===== src/rtl/biquad_filter_seq_if.sv =====
// Sample/coefficient handshake bundle for the biquad section.
// The master drives samples and coefficients; the slave is the filter.
interface biquad_filter_seq_if #(
  parameter int N = 12,
  parameter int C = 16
);
  logic signed [N-1:0] in_data;
  logic                in_valid;
  logic                in_ready;
  logic                coef_we;
  logic [2:0]          coef_sel;
  logic signed [C-1:0] coef_data;
  logic                bypass;
  logic signed [N-1:0] out_data;
  logic                out_valid;
  logic                sat_flag;

  modport master (
    output in_data, in_valid, coef_we, coef_sel, coef_data, bypass,
    input  in_ready, out_data, out_valid, sat_flag
  );

  modport slave (
    input  in_data, in_valid, coef_we, coef_sel, coef_data, bypass,
    output in_ready, out_data, out_valid, sat_flag
  );
endinterface


===== src/rtl/biquad_filter_seq.sv =====
// Direct-form-I biquad with one shared multiplier: 1 accept, 5 MAC, 1 writeback cycle.
// Output is rounded half-up and saturated; bypass passes x through with the same timing.
module biquad_filter_seq #(
  parameter int N = 12,
  parameter int C = 16,
  parameter int F = 14,
  parameter int G = 4
) (
  input logic               clk,
  input logic               rst,
  biquad_filter_seq_if.slave bus
);
  localparam int A = N + C + G;
  localparam logic signed [A-1:0] RND   = {{(A-F){1'b0}}, 1'b1, {(F-1){1'b0}}};
  localparam logic signed [A-1:0] Y_MAX = {{(A-N+1){1'b0}}, {(N-1){1'b1}}};
  localparam logic signed [A-1:0] Y_MIN = ~Y_MAX;

  typedef enum logic [1:0] {IDLE, MAC, WB} state_t;

  state_t              state_reg, state_next;
  logic [2:0]          idx_reg;
  logic signed [N-1:0] x_reg, x1_reg, x2_reg, y1_reg, y2_reg;
  logic                bypass_reg;
  logic signed [A-1:0] acc_reg;
  logic signed [N-1:0] out_data_reg;
  logic                out_valid_reg;
  logic                sat_flag_reg;

  logic                ready;
  logic                accept;
  logic signed [C-1:0] coef_act [5];

  logic signed [N-1:0]   op_x;
  logic signed [C-1:0]   op_c;
  logic                  op_sub;
  logic signed [N+C-1:0] prod;
  logic signed [A-1:0]   prod_ext;
  logic signed [A-1:0]   rnd_sum;
  logic signed [A-1:0]   r;
  logic                  sat_hi, sat_lo;
  logic signed [N-1:0]   y_sat, y_val;

  // Shadow bank is written any time; active bank snapshots it only on accept,
  // so the sample in flight always uses one consistent coefficient set.
  genvar gi;
  generate
    for (gi = 0; gi < 5; gi++) begin : g_coef
      localparam logic signed [C-1:0] RESET_VAL = (gi == 0) ? C'(1 << F) : '0;
      logic signed [C-1:0] shadow_reg;
      logic signed [C-1:0] active_reg;

      always_ff @(posedge clk) begin
        if (rst) begin
          shadow_reg <= RESET_VAL;
          active_reg <= RESET_VAL;
        end else begin
          if (bus.coef_we && bus.coef_sel == 3'(gi)) shadow_reg <= bus.coef_data;
          if (accept) active_reg <= shadow_reg;
        end
      end

      assign coef_act[gi] = active_reg;
    end
  endgenerate

  always_ff @(posedge clk) begin
    if (rst) state_reg <= IDLE;
    else     state_reg <= state_next;
  end

  always_comb begin
    state_next = state_reg;
    ready      = 1'b0;
    accept     = 1'b0;
    case (state_reg)
      IDLE: begin
        ready  = !rst;
        accept = bus.in_valid && !rst;
        if (accept) state_next = MAC;
      end
      MAC: begin
        if (idx_reg == 3'd4) state_next = WB;
      end
      WB:      state_next = IDLE;
      default: state_next = IDLE;
    endcase
  end

  always_comb begin
    op_x   = x_reg;
    op_c   = coef_act[0];
    op_sub = 1'b0;
    case (idx_reg)
      3'd1: begin op_x = x1_reg; op_c = coef_act[1]; end
      3'd2: begin op_x = x2_reg; op_c = coef_act[2]; end
      3'd3: begin op_x = y1_reg; op_c = coef_act[3]; op_sub = 1'b1; end
      3'd4: begin op_x = y2_reg; op_c = coef_act[4]; op_sub = 1'b1; end
      default: ;
    endcase
  end

  assign prod     = op_x * op_c;
  assign prod_ext = {{G{prod[N+C-1]}}, prod};

  // Round half toward +inf, then clamp to the N-bit range.
  assign rnd_sum = acc_reg + RND;
  assign r       = rnd_sum >>> F;
  assign sat_hi  = r > Y_MAX;
  assign sat_lo  = r < Y_MIN;
  assign y_sat   = sat_hi ? Y_MAX[N-1:0] : (sat_lo ? Y_MIN[N-1:0] : r[N-1:0]);
  assign y_val   = bypass_reg ? x_reg : y_sat;

  always_ff @(posedge clk) begin
    if (rst) begin
      idx_reg       <= '0;
      x_reg         <= '0;
      x1_reg        <= '0;
      x2_reg        <= '0;
      y1_reg        <= '0;
      y2_reg        <= '0;
      bypass_reg    <= 1'b0;
      acc_reg       <= '0;
      out_data_reg  <= '0;
      out_valid_reg <= 1'b0;
      sat_flag_reg  <= 1'b0;
    end else begin
      out_valid_reg <= 1'b0;
      if (accept) begin
        x_reg      <= bus.in_data;
        bypass_reg <= bus.bypass;
        acc_reg    <= '0;
        idx_reg    <= '0;
      end
      if (state_reg == MAC) begin
        acc_reg <= op_sub ? (acc_reg - prod_ext) : (acc_reg + prod_ext);
        idx_reg <= idx_reg + 3'd1;
      end
      if (state_reg == WB) begin
        out_data_reg  <= y_val;
        out_valid_reg <= 1'b1;
        x2_reg        <= x1_reg;
        x1_reg        <= x_reg;
        y2_reg        <= y1_reg;
        y1_reg        <= y_val;
        if (!bypass_reg && (sat_hi || sat_lo)) sat_flag_reg <= 1'b1;
      end
    end
  end

  assign bus.in_ready  = ready;
  assign bus.out_data  = out_data_reg;
  assign bus.out_valid = out_valid_reg;
  assign bus.sat_flag  = sat_flag_reg;
endmodule


===== src/flat_wrapper.sv =====
// flat-port wrapper written by rule: the top's interface ports become plain ports
module biquad_filter_seq_flat 
#(
  parameter int N = 12,
  parameter int C = 16,
  parameter int F = 14,
  parameter int G = 4
)
  (clk, rst, bus_in_data, bus_in_valid, bus_coef_we, bus_coef_sel, bus_coef_data, bus_bypass, bus_in_ready, bus_out_data, bus_out_valid, bus_sat_flag);
  biquad_filter_seq_if #(.N(N), .C(C)) bus_i ();
  input logic clk;
  input logic rst;
  input wire logic [$bits(bus_i.in_data)-1:0] bus_in_data;
  input wire logic [$bits(bus_i.in_valid)-1:0] bus_in_valid;
  input wire logic [$bits(bus_i.coef_we)-1:0] bus_coef_we;
  input wire logic [$bits(bus_i.coef_sel)-1:0] bus_coef_sel;
  input wire logic [$bits(bus_i.coef_data)-1:0] bus_coef_data;
  input wire logic [$bits(bus_i.bypass)-1:0] bus_bypass;
  output wire logic [$bits(bus_i.in_ready)-1:0] bus_in_ready;
  output wire logic [$bits(bus_i.out_data)-1:0] bus_out_data;
  output wire logic [$bits(bus_i.out_valid)-1:0] bus_out_valid;
  output wire logic [$bits(bus_i.sat_flag)-1:0] bus_sat_flag;
  assign bus_i.in_data = bus_in_data;
  assign bus_i.in_valid = bus_in_valid;
  assign bus_i.coef_we = bus_coef_we;
  assign bus_i.coef_sel = bus_coef_sel;
  assign bus_i.coef_data = bus_coef_data;
  assign bus_i.bypass = bus_bypass;
  assign bus_in_ready = bus_i.in_ready;
  assign bus_out_data = bus_i.out_data;
  assign bus_out_valid = bus_i.out_valid;
  assign bus_sat_flag = bus_i.sat_flag;
  biquad_filter_seq #(.N(N), .C(C), .F(F), .G(G)) u_core (.clk(clk), .rst(rst), .bus(bus_i));
endmodule

===== config.mk =====
export PLATFORM = ihp-sg13g2
export DESIGN_NAME = biquad_filter_seq_flat
export DESIGN_NICKNAME = d
export VERILOG_FILES = /design/src/rtl/biquad_filter_seq_if.sv /design/src/rtl/biquad_filter_seq.sv /design/src/flat_wrapper.sv
export SDC_FILE = /design/constraint.sdc
export NUM_CORES = 1
export LEC_CHECK = 0
export ABC_AREA = 0
export BUFFER_PORTS_ARGS = -buffer_cell sg13g2_buf_4
export CORE_ASPECT_RATIO = 1.25
export CORE_MARGIN = 30
export CORE_UTILIZATION = 35
export CTS_CLUSTER_DIAMETER = 200
export DETAILED_ROUTE_END_ITERATION = 8
export GPL_ROUTABILITY_DRIVEN = 0
export MAX_ROUTING_LAYER = Metal4
export PLACE_DENSITY = 0.49
export SYNTH_ARGS = -nofsm -noshare
export SYNTH_HDL_FRONTEND = slang
export SYNTH_SLANG_ARGS = --single-unit

===== constraint.sdc =====
create_clock -name clk -period 13.3 [get_ports clk]
set_clock_uncertainty 0.15 [all_clocks]
set_input_delay 2.66 -clock clk [delete_from_list [all_inputs] [get_ports clk]]
set_output_delay 2.66 -clock clk [all_outputs]
set_load 0.05 [all_outputs]

==> impl_metrics.ini, run 1 <==
[layout]
antenna_cells = 0
final_common_cell = nand2_1
drive_above_1_share_pct = 3.41
syn2layout_area_growth_pct = 5.24
fill_cells = 9145
mostFrequentLayoutCells = nand2_1 (792), a21oi_1 (439), o21ai_1 (285)
nets = 4074

[grt]
grt_first_pass_wirelength_microns = 168000
grt.overflow.total = 0
antenna_found_initial = 0
grt_pass1_vias = 24700
grt_use_total_pct = 10.6
grt_max_degree = 9

[route]
first_iter_violations = 1271
dr.pass1.iters = 4
viasPerCell = 6.21
wl_microns = 111000
ant_nets = 0
drc = 0
vias = 25100
wl_per_cell_microns = 27.5

[clock_tree]
h-tree-depth = 3
clkTransAtPathRegs_ns = 0.03
cts_root_buffer = buf_16
numCtsBuffers = 42
cts_resized = 0
clock_tree.buffer_depth = 3
clkLatencyLatePin_ns = 0.29
cts_tree = done
clock-sinks = 260
cts_setup_buffers = 0
postCtsHoldBufs = 0

[die]
initial_utilization_pct = 35.2
die_area_sq_mm = 0.186
placementRows = 109
die_h_microns = 474
nWellTaps = 0
core-area_sq_mm = 0.136
io_pins = 51
die_w_microns = 391

[synth]
synth_ff_type = dfrbpq_1
ys_warn_count = 1
yosysUniqueCellTypes = 42
synth_area_leaders = dfrbpq_1 (26%), nand2_1 (12%), a21oi_1 (8.3%), xnor2_1 (7.9%), o21ai_1 (5.4%)
yosysTopAreaCellShare_pct = 26.5
synth.largest_area_cell = dfrbpq_1
seq_area_frac_synth_pct = 26.5
syn_inst = 3860
syn_area_sq_mm = 0.0481
syn-mean-instance-area_sq_um = 12.5
ys_ff_latch = 260

[timing]
grt_setup_unrepaired = no
slew_headroom_pct = 63.1
tightest_slew_ns = 0.925
fin_crit_ns = 8.18
setup_viol = 0
period_share_pct = 61.5
drv_fanout = 0
setup_tns_ns = 0
max_freq_ghz = 0.122
final-max-slew-violation-count = 0
hold_slack_ns = 0.131
finalHoldViolations = 0

[power_and_ir_drop]
peakVddDrop_mv = 1.65
power_frac_clock_pct = 35.4
combPwrFrac_pct = 17.1
p_total_w = 0.00231
internal_power_w = 0.00177
power.leakage_nw = 5500
p_per_area_mw_per_mm2 = 45.6
seqPwrFrac_pct = 47.5
p_sw_w = 0.000532
switching_share_pct = 23.1

[place]
numPortBuffers = 50
place.detailed.hpwl_microns = 92400

[critical_path]
critPathArrivalTime_ns = 8.20
reg2reg_slack_ns = 5.12
cp_slowest_cell = a221oi_1
crit_path_max_incr_delay_ns = 0.57
crit_path_max_fanout = 8
r2r.worst_path.cells = 41
startpoint = u_core.idx_reg[1]
r2r_end = u_core.acc_reg[27]
cp.required_ns = 13.32
crit_type = register to register
cp-end-kind = register
worst_setup_path_start_kind = register
cpMostUsedCell = a221oi_1
rr_startpoint = u_core.idx_reg[1]

[min_path]
hp-start = u_core.g_coef[2].shadow_reg[2]
holdPathEnd = u_core.g_coef[2].active_reg[2]
hp-class = register to register
whs_path_depth = 2

[status]
status = complete, no violations

[job]
cap_violations = 0
==> cell families after synthesis <==
| group | after synthesis | share of synthesized area [%] |
|---|---|---|
| AOI/OAI and AO/OA | 974 | 20.3 |
| xor gates and xnor gates | 363 | 11.0 |
| DFF | 260 | 26.5 |
| and+or+nand+nor | 1616 | 28.1 |
| other | 1 | 0.0151 |
| buffers and inverters | 552 | 10.1 |
| muxes | 94 | 3.98 |
==> layer usage <==
metal   wire length [microns]  GRT usage, %
Metal5                      0             -
Metal4                   4250         0.272
Metal3                  44000          11.1
Metal2                  62800          20.2
==> worst max-delay path, delay by kind of cell (launching register included) <==
family	cells	cell delay (ns)
xor gates and xnor gates	4	0.73
AOI/OAI and AO/OA	22	4.01
muxes	2	0.51
and+or+nand+nor	10	1.66
DFF	1	0.26
buffers and inverters	3	0.73
==> power by group through the flow <==
stage          sequential [W]  combinational [W]  clock, W
6_report              0.00110           0.000395  0.000815
3_5_place_dp          0.00110           0.000396         0
5_1_grt               0.00110           0.000446  0.000857
3_3_place_gp          0.00110           0.000396         0
2_1_floorplan         0.00110           0.000336         0
4_1_cts               0.00110           0.000397  0.000825
==> synth_stat cells, drive strengths merged, types with 20 or more instances <==
cell type  number
or2            52
nor4           20
nor2          214
and2           89
a21oi         450
xor2          100
dfrbpq        260
or3            32
mux2           84
a21o          103
o21ai         285
inv           111
buf           440
a22oi          67
nor3           74
xnor2         263
nand3b         33
and3           32
nand2b         73
nor2b          44
nand3          99
a221oi         69
nand2         794
nand4          40
==> final cells by class <==
class / instances / area [sq um] / area share, %
Clock buffer: 50 / 2250 / 4.44
Clock inverter: 1 / 5.44 / 0.0108
Inverter: 111 / 606 / 1.20
Multi-Input combinational cell: 3047 / 30500 / 60.2
Sequential cell: 260 / 12700 / 25.2
Tie cell: 260 / 1890 / 3.73
Timing Repair Buffer: 316 / 2660 / 5.25
==> through the flow <==
| stage | utilization (%) | cells | instance area [sq um] | worst slack (ns) |
|---|---|---|---|---|
| 3_5_place_dp | 35.4 | 3994 | 48300 | 5.11 |
| 5_1_grt | 37.1 | 4045 | 50600 | 4.33 |
| 3_3_place_gp | 35.4 | 3994 | 48300 | 5.15 |
| 6_report | 37.1 | 4045 | 50600 | 5.12 |
| 4_1_cts | 37.1 | 4045 | 50600 | 5.09 |
| 2_1_floorplan | - | 4119 | 50000 | 7.20 |
==> how the worst max path moves through the flow <==
stage	cells after the start	slack [ns]	endpoint
after floorplan	2	7.20	bus_in_ready
after global placement	43	5.15	u_core.acc_reg[28]
after detailed placement	43	5.11	u_core.acc_reg[28]
after CTS	43	5.09	u_core.acc_reg[28]
after global routing	43	4.33	u_core.acc_reg[28]
final	41	5.12	u_core.acc_reg[27]
Power figures use the tool's default switching activity.
==> inputs of run 2 (changes only) <==
==> constraint.sdc (replaced) <==
create_clock -name clk -period 8.6 [get_ports clk]
set_clock_uncertainty 0.15 [all_clocks]
set_input_delay 1.72 -clock clk [delete_from_list [all_inputs] [get_ports clk]]
set_output_delay 1.72 -clock clk [all_outputs]
set_load 0.05 [all_outputs]
==> impl_metrics.ini, run 2 (synthesis gave the netlist of run 1 again) <==
[status]
status = complete, no violations

[critical_path]
worst_setup_path_start_kind = register
crit_type = register to register
cp_slowest_cell = nand4_1
cpMostUsedCell = o21ai_1
cp-end-kind = register
critPathArrivalTime_ns = 7.99
cp.required_ns = 8.62
crit_path_max_incr_delay_ns = 0.43
crit_path_max_fanout = 8

[route]
ant_nets = 0
first_iter_violations = 1310
wl_microns = 112000
drc = 0
metal4_length_microns = 4650
wl_metal3_microns = 44900
vias = 25500
dr.pass1.iters = 5
metal2Wirelength_microns = 62300
top_layer = Metal4
viasPerCell = 6.28
wl_per_cell_microns = 27.6

[grt]
grt_first_pass_wirelength_microns = 169000
grt.overflow.total = 0
grt_pass1_vias = 24700
grt_max_degree = 9
grt_use_total_pct = 10.6
antenna_found_initial = 0

[clock_tree]
h-tree-depth = 3
clkTransAtPathRegs_ns = 0.03
clock_tree.buffer_depth = 3
cts_root_buffer = buf_16
cts_tree = done
clkLatencyLatePin_ns = 0.29
clock-sinks = 260
postCtsHoldBufs = 0
numCtsBuffers = 42

[power_and_ir_drop]
power.leakage_nw = 5500
peakVddDrop_mv = 12.5
p_per_area_mw_per_mm2 = 70.3
p_total_w = 0.00356

[layout]
antenna_cells = 0
syn2layout_area_growth_pct = 5.37
nets = 4082
final_common_cell = nand2_1
fill_cells = 9110
mostFrequentLayoutCells = nand2_1 (792), a21oi_1 (439), o21ai_1 (285)
drive_above_1_share_pct = 3.43

[die]
die_w_microns = 391
nWellTaps = 0
die_area_sq_mm = 0.186
io_pins = 51
die_h_microns = 474
core-area_sq_mm = 0.136
placementRows = 109
initial_utilization_pct = 35.2

[timing]
finalHoldViolations = 0
tightest_slew_ns = 0.703
final-max-slew-violation-count = 0
max_freq_ghz = 0.125
period_share_pct = 92.7
drv_fanout = 0
grt_setup_unrepaired = no
slew_headroom_pct = 72.0
setup_tns_ns = 0
fin_crit_ns = 7.97
setup_viol = 0

[job]
cap_violations = 0

[place]
place.detailed.hpwl_microns = 93400
numPortBuffers = 50

[min_path]
hp-class = register to register
## run 2: cell count changes in the layout (fill, tap and decap cells not counted)
cell | before | now
buf_4 | 50 | 51
buf_1 | 266 | 273
## run 2: final timing paths
| path | start | end | slack, ns | cells after the start |
|---|---|---|---|---|
| max | u_core.idx_reg[0] | u_core.acc_reg[30] | 0.63 | 44 |
| min | u_core.g_coef[4].shadow_reg[8] | u_core.g_coef[4].active_reg[8] | 0.14 | 2 |
| max reg2reg | u_core.idx_reg[0] | u_core.acc_reg[30] | 0.63 | 44 |
| min reg2reg | u_core.g_coef[4].shadow_reg[8] | u_core.g_coef[4].active_reg[8] | 0.14 | 2 |
## run 2: layout make-up
class                   instances  area (sq um)  share of cell area [%]
clock inverters                 1          5.44                  0.0107
repair buffers                324          2720                    5.37
multi-input cells            3047         30500                    60.1
clock buffers                  50          2250                    4.43
inverters                     111           606                    1.20
tie cells                     260          1890                    3.72
flip-flops and latches        260         12700                    25.1
## run 2: through the flow
step / util [%] / instance area (sq um) / hold WS, ns / std cells / worst slack [ns]
final: 37.1 / 50700 / 0.141 / 4053 / 0.630
after global routing: 37.1 / 50700 / 0.143 / 4053 / 0.0171
after CTS: 37.1 / 50600 / 0.137 / 4049 / 0.675
after detailed placement: 35.4 / 48400 / 0.138 / 3998 / 0.701
after global placement: 35.4 / 48400 / 0.133 / 3998 / 0.819
after floorplan: - / 50000 / 0.123 / 4119 / 2.50
## run 2: power breakdown
part / internal (W) / switching [W] / total [W]
clock: 0.000837 / 0.000412 / 0.00125
sequential: 0.00167 / 0.0000198 / 0.00169
combinational: 0.000226 / 0.000388 / 0.000614
total: 0.00274 / 0.000820 / 0.00356
## run 2: routing by layer
metal   up-vias  track usage, %
Metal5        -               -
Metal4        0           0.349
Metal3      590            11.2
Metal2    11600            20.1
Metal1    13200               -
## run 2: worst max-delay path, delay by kind of cell (launching register included)
family / cells / cell delay [ns]
DFF: 1 / 0.22
and+or+nand+nor: 13 / 2.06
buffers and inverters: 6 / 1.33
muxes: 2 / 0.40
AOI/OAI and AO/OA: 22 / 3.47
xor gates and xnor gates: 1 / 0.17
## run 2: repair_timing
| action | CTS | global route |
|---|---|---|
| setup buffers | 0 | 4 |
| setup endpoints to repair | 0 | 1 |
| resized for setup | 0 | 0 |
==> inputs of run 3 (changes only) <==
--- a/config.mk
+++ b/config.mk
@@ -7,7 +7,6 @@
 export LEC_CHECK = 0
 export ABC_AREA = 0
 export BUFFER_PORTS_ARGS = -buffer_cell sg13g2_buf_4
-export CORE_ASPECT_RATIO = 1.25
 export CORE_MARGIN = 30
 export CORE_UTILIZATION = 35
 export CTS_CLUSTER_DIAMETER = 200
==> impl_metrics.ini, run 3 (synthesis gave the netlist of run 1 again) <==
[layout]
drive_above_1_share_pct = 3.46
final_common_cell = nand2_1
antenna_cells = 0
fill_cells = 9049
syn2layout_area_growth_pct = 5.24
nets = 4076
mostFrequentLayoutCells = nand2_1 (792), a21oi_1 (439), o21ai_1 (285)

[route]
metal2Wirelength_microns = 57400
drc = 0
viasPerCell = 6.23
wl_microns = 112000
first_iter_violations = 1247
ant_nets = 0
metal4_length_microns = 3250
vias = 25200
wl_metal3_microns = 51600
wl_per_cell_microns = 27.7
dr.pass1.iters = 5

[power_and_ir_drop]
power.leakage_nw = 5460
p_total_w = 0.00355
internal_power_w = 0.00273
p_sw_w = 0.000819
peakVddDrop_mv = 8.77
seqPwrFrac_pct = 47.7
power_frac_clock_pct = 35.2
switching_share_pct = 23.1
p_per_area_mw_per_mm2 = 70.2
combPwrFrac_pct = 17.1

[die]
core-area_sq_mm = 0.136
initial_utilization_pct = 35.4
io_pins = 51
placementRows = 97
nWellTaps = 0
die_h_microns = 431
die_w_microns = 431
die_area_sq_mm = 0.185

[timing]
grt_setup_unrepaired = no
final-max-slew-violation-count = 0
setup_viol = 0
hold_slack_ns = 0.143
max_freq_ghz = 0.131
period_share_pct = 89.1
fin_crit_ns = 7.66
finalHoldViolations = 0
tightest_slew_ns = 0.673
drv_fanout = 0
slew_headroom_pct = 73.2
setup_tns_ns = 0

[status]
status = complete, no violations

[grt]
grt.overflow.total = 0
metal3_usage_pct = 13.1
antenna_found_initial = 0
grt_util_metal4_pct = 0.0519
grt_max_degree = 9
grt_first_pass_wirelength_microns = 170000
grtUsagemetal2_pct = 18.3
grt_pass1_vias = 25500
grt_use_total_pct = 10.7
top_usage_layer = Metal2

[critical_path]
crit_path_max_fanout = 8
cp_slowest_cell = or4_1
worst_setup_path_start_kind = register
crit_type = register to register
r2r_end = u_core.acc_reg[30]
reg2reg_slack_ns = 0.94
critPathArrivalTime_ns = 7.67
cp-end-kind = register
cp.required_ns = 8.61
rr_startpoint = u_core.idx_reg[0]
crit_path_max_incr_delay_ns = 0.27
r2r.worst_path.cells = 43
cpMostUsedCell = o21ai_1

[min_path]
hp-class = register to register
whs_path_depth = 2
holdPathEnd = u_core.g_coef[4].active_reg[11]
hp-start = u_core.g_coef[4].shadow_reg[11]

[clock_tree]
numCtsBuffers = 42
cts_setup_buffers = 0
clkLatencyLatePin_ns = 0.29
clkTransAtPathRegs_ns = 0.03
cts_tree = done
clock_tree.buffer_depth = 3
postCtsHoldBufs = 0
h-tree-depth = 3
cts_resized = 0
clock-sinks = 260
cts_root_buffer = buf_16

[place]
place.detailed.hpwl_microns = 93400
numPortBuffers = 50

[job]
cap_violations = 0
-- run 3: cell types whose count changed in the layout (fill, tap and decap cells not counted), sizes merged --
cell and change:
buf -7
-- run 3: layout make-up --
class / count / area (sq um) / share of cell area [%]
repair buffers: 318 / 2670 / 5.29
clock buffers: 49 / 2220 / 4.39
tie cells: 260 / 1890 / 3.73
multi-input cells: 3047 / 30500 / 60.2
flip-flops and latches: 260 / 12700 / 25.2
inverters: 111 / 606 / 1.20
clock inverters: 1 / 10.9 / 0.0215
-- run 3: worst max-delay path, delay by kind of cell, from the launching register on --
family / cells / cell delay [ns]
and+or+nand+nor: 13 / 2.08
muxes: 3 / 0.56
DFF: 1 / 0.21
buffers and inverters: 5 / 1.07
AOI/OAI and AO/OA: 22 / 3.44
-- run 3: power by group through the flow --
stage / sequential [W] / combinational, W / clock [W]
floorplan: 0.00169 / 0.000519 / 0
global placement: 0.00171 / 0.000608 / 0
detailed placement: 0.00171 / 0.000610 / 0
CTS: 0.00169 / 0.000612 / 0.00126
global route: 0.00170 / 0.000685 / 0.00131
finish: 0.00169 / 0.000609 / 0.00125
-- run 3: how the worst max path moves through the flow --
| stage | slack (ns) | end | from | depth (start not counted) |
|---|---|---|---|---|
| 3_5_place_dp | 1.0 | u_core.acc_reg[27] | u_core.idx_reg[0] | 42 |
| 5_1_grt | 0.08 | u_core.acc_reg[28] | u_core.idx_reg[1] | 42 |
| 2_1_floorplan | 2.50 | u_core.acc_reg[27] | u_core.idx_reg[0] | 50 |
| 3_3_place_gp | 1.05 | u_core.acc_reg[28] | u_core.idx_reg[0] | 40 |
| 6_report | 0.94 | u_core.acc_reg[30] | u_core.idx_reg[0] | 43 |
| 4_1_cts | 1.01 | u_core.acc_reg[27] | u_core.idx_reg[0] | 42 |
-- run 3: through the flow --
step	instances	setup slack [ns]	util, %	instance area [sq um]
global placement	3996	1.05	35.6	48400
CTS	4046	1.01	37.3	50600
floorplan	4119	2.50	-	50000
detailed placement	3996	0.995	35.6	48400
global route	4046	0.0825	37.3	50600
finish	4046	0.941	37.3	50600
-- run 3: routing by layer --
| metal | up-vias | share of wire [%] |
|---|---|---|
| Metal1 | 13200 | - |
| Metal2 | 11600 | 51 |
| Metal3 | 417 | 46 |
| Metal4 | 0 | 2.9 |
| Metal5 | - | 0 |
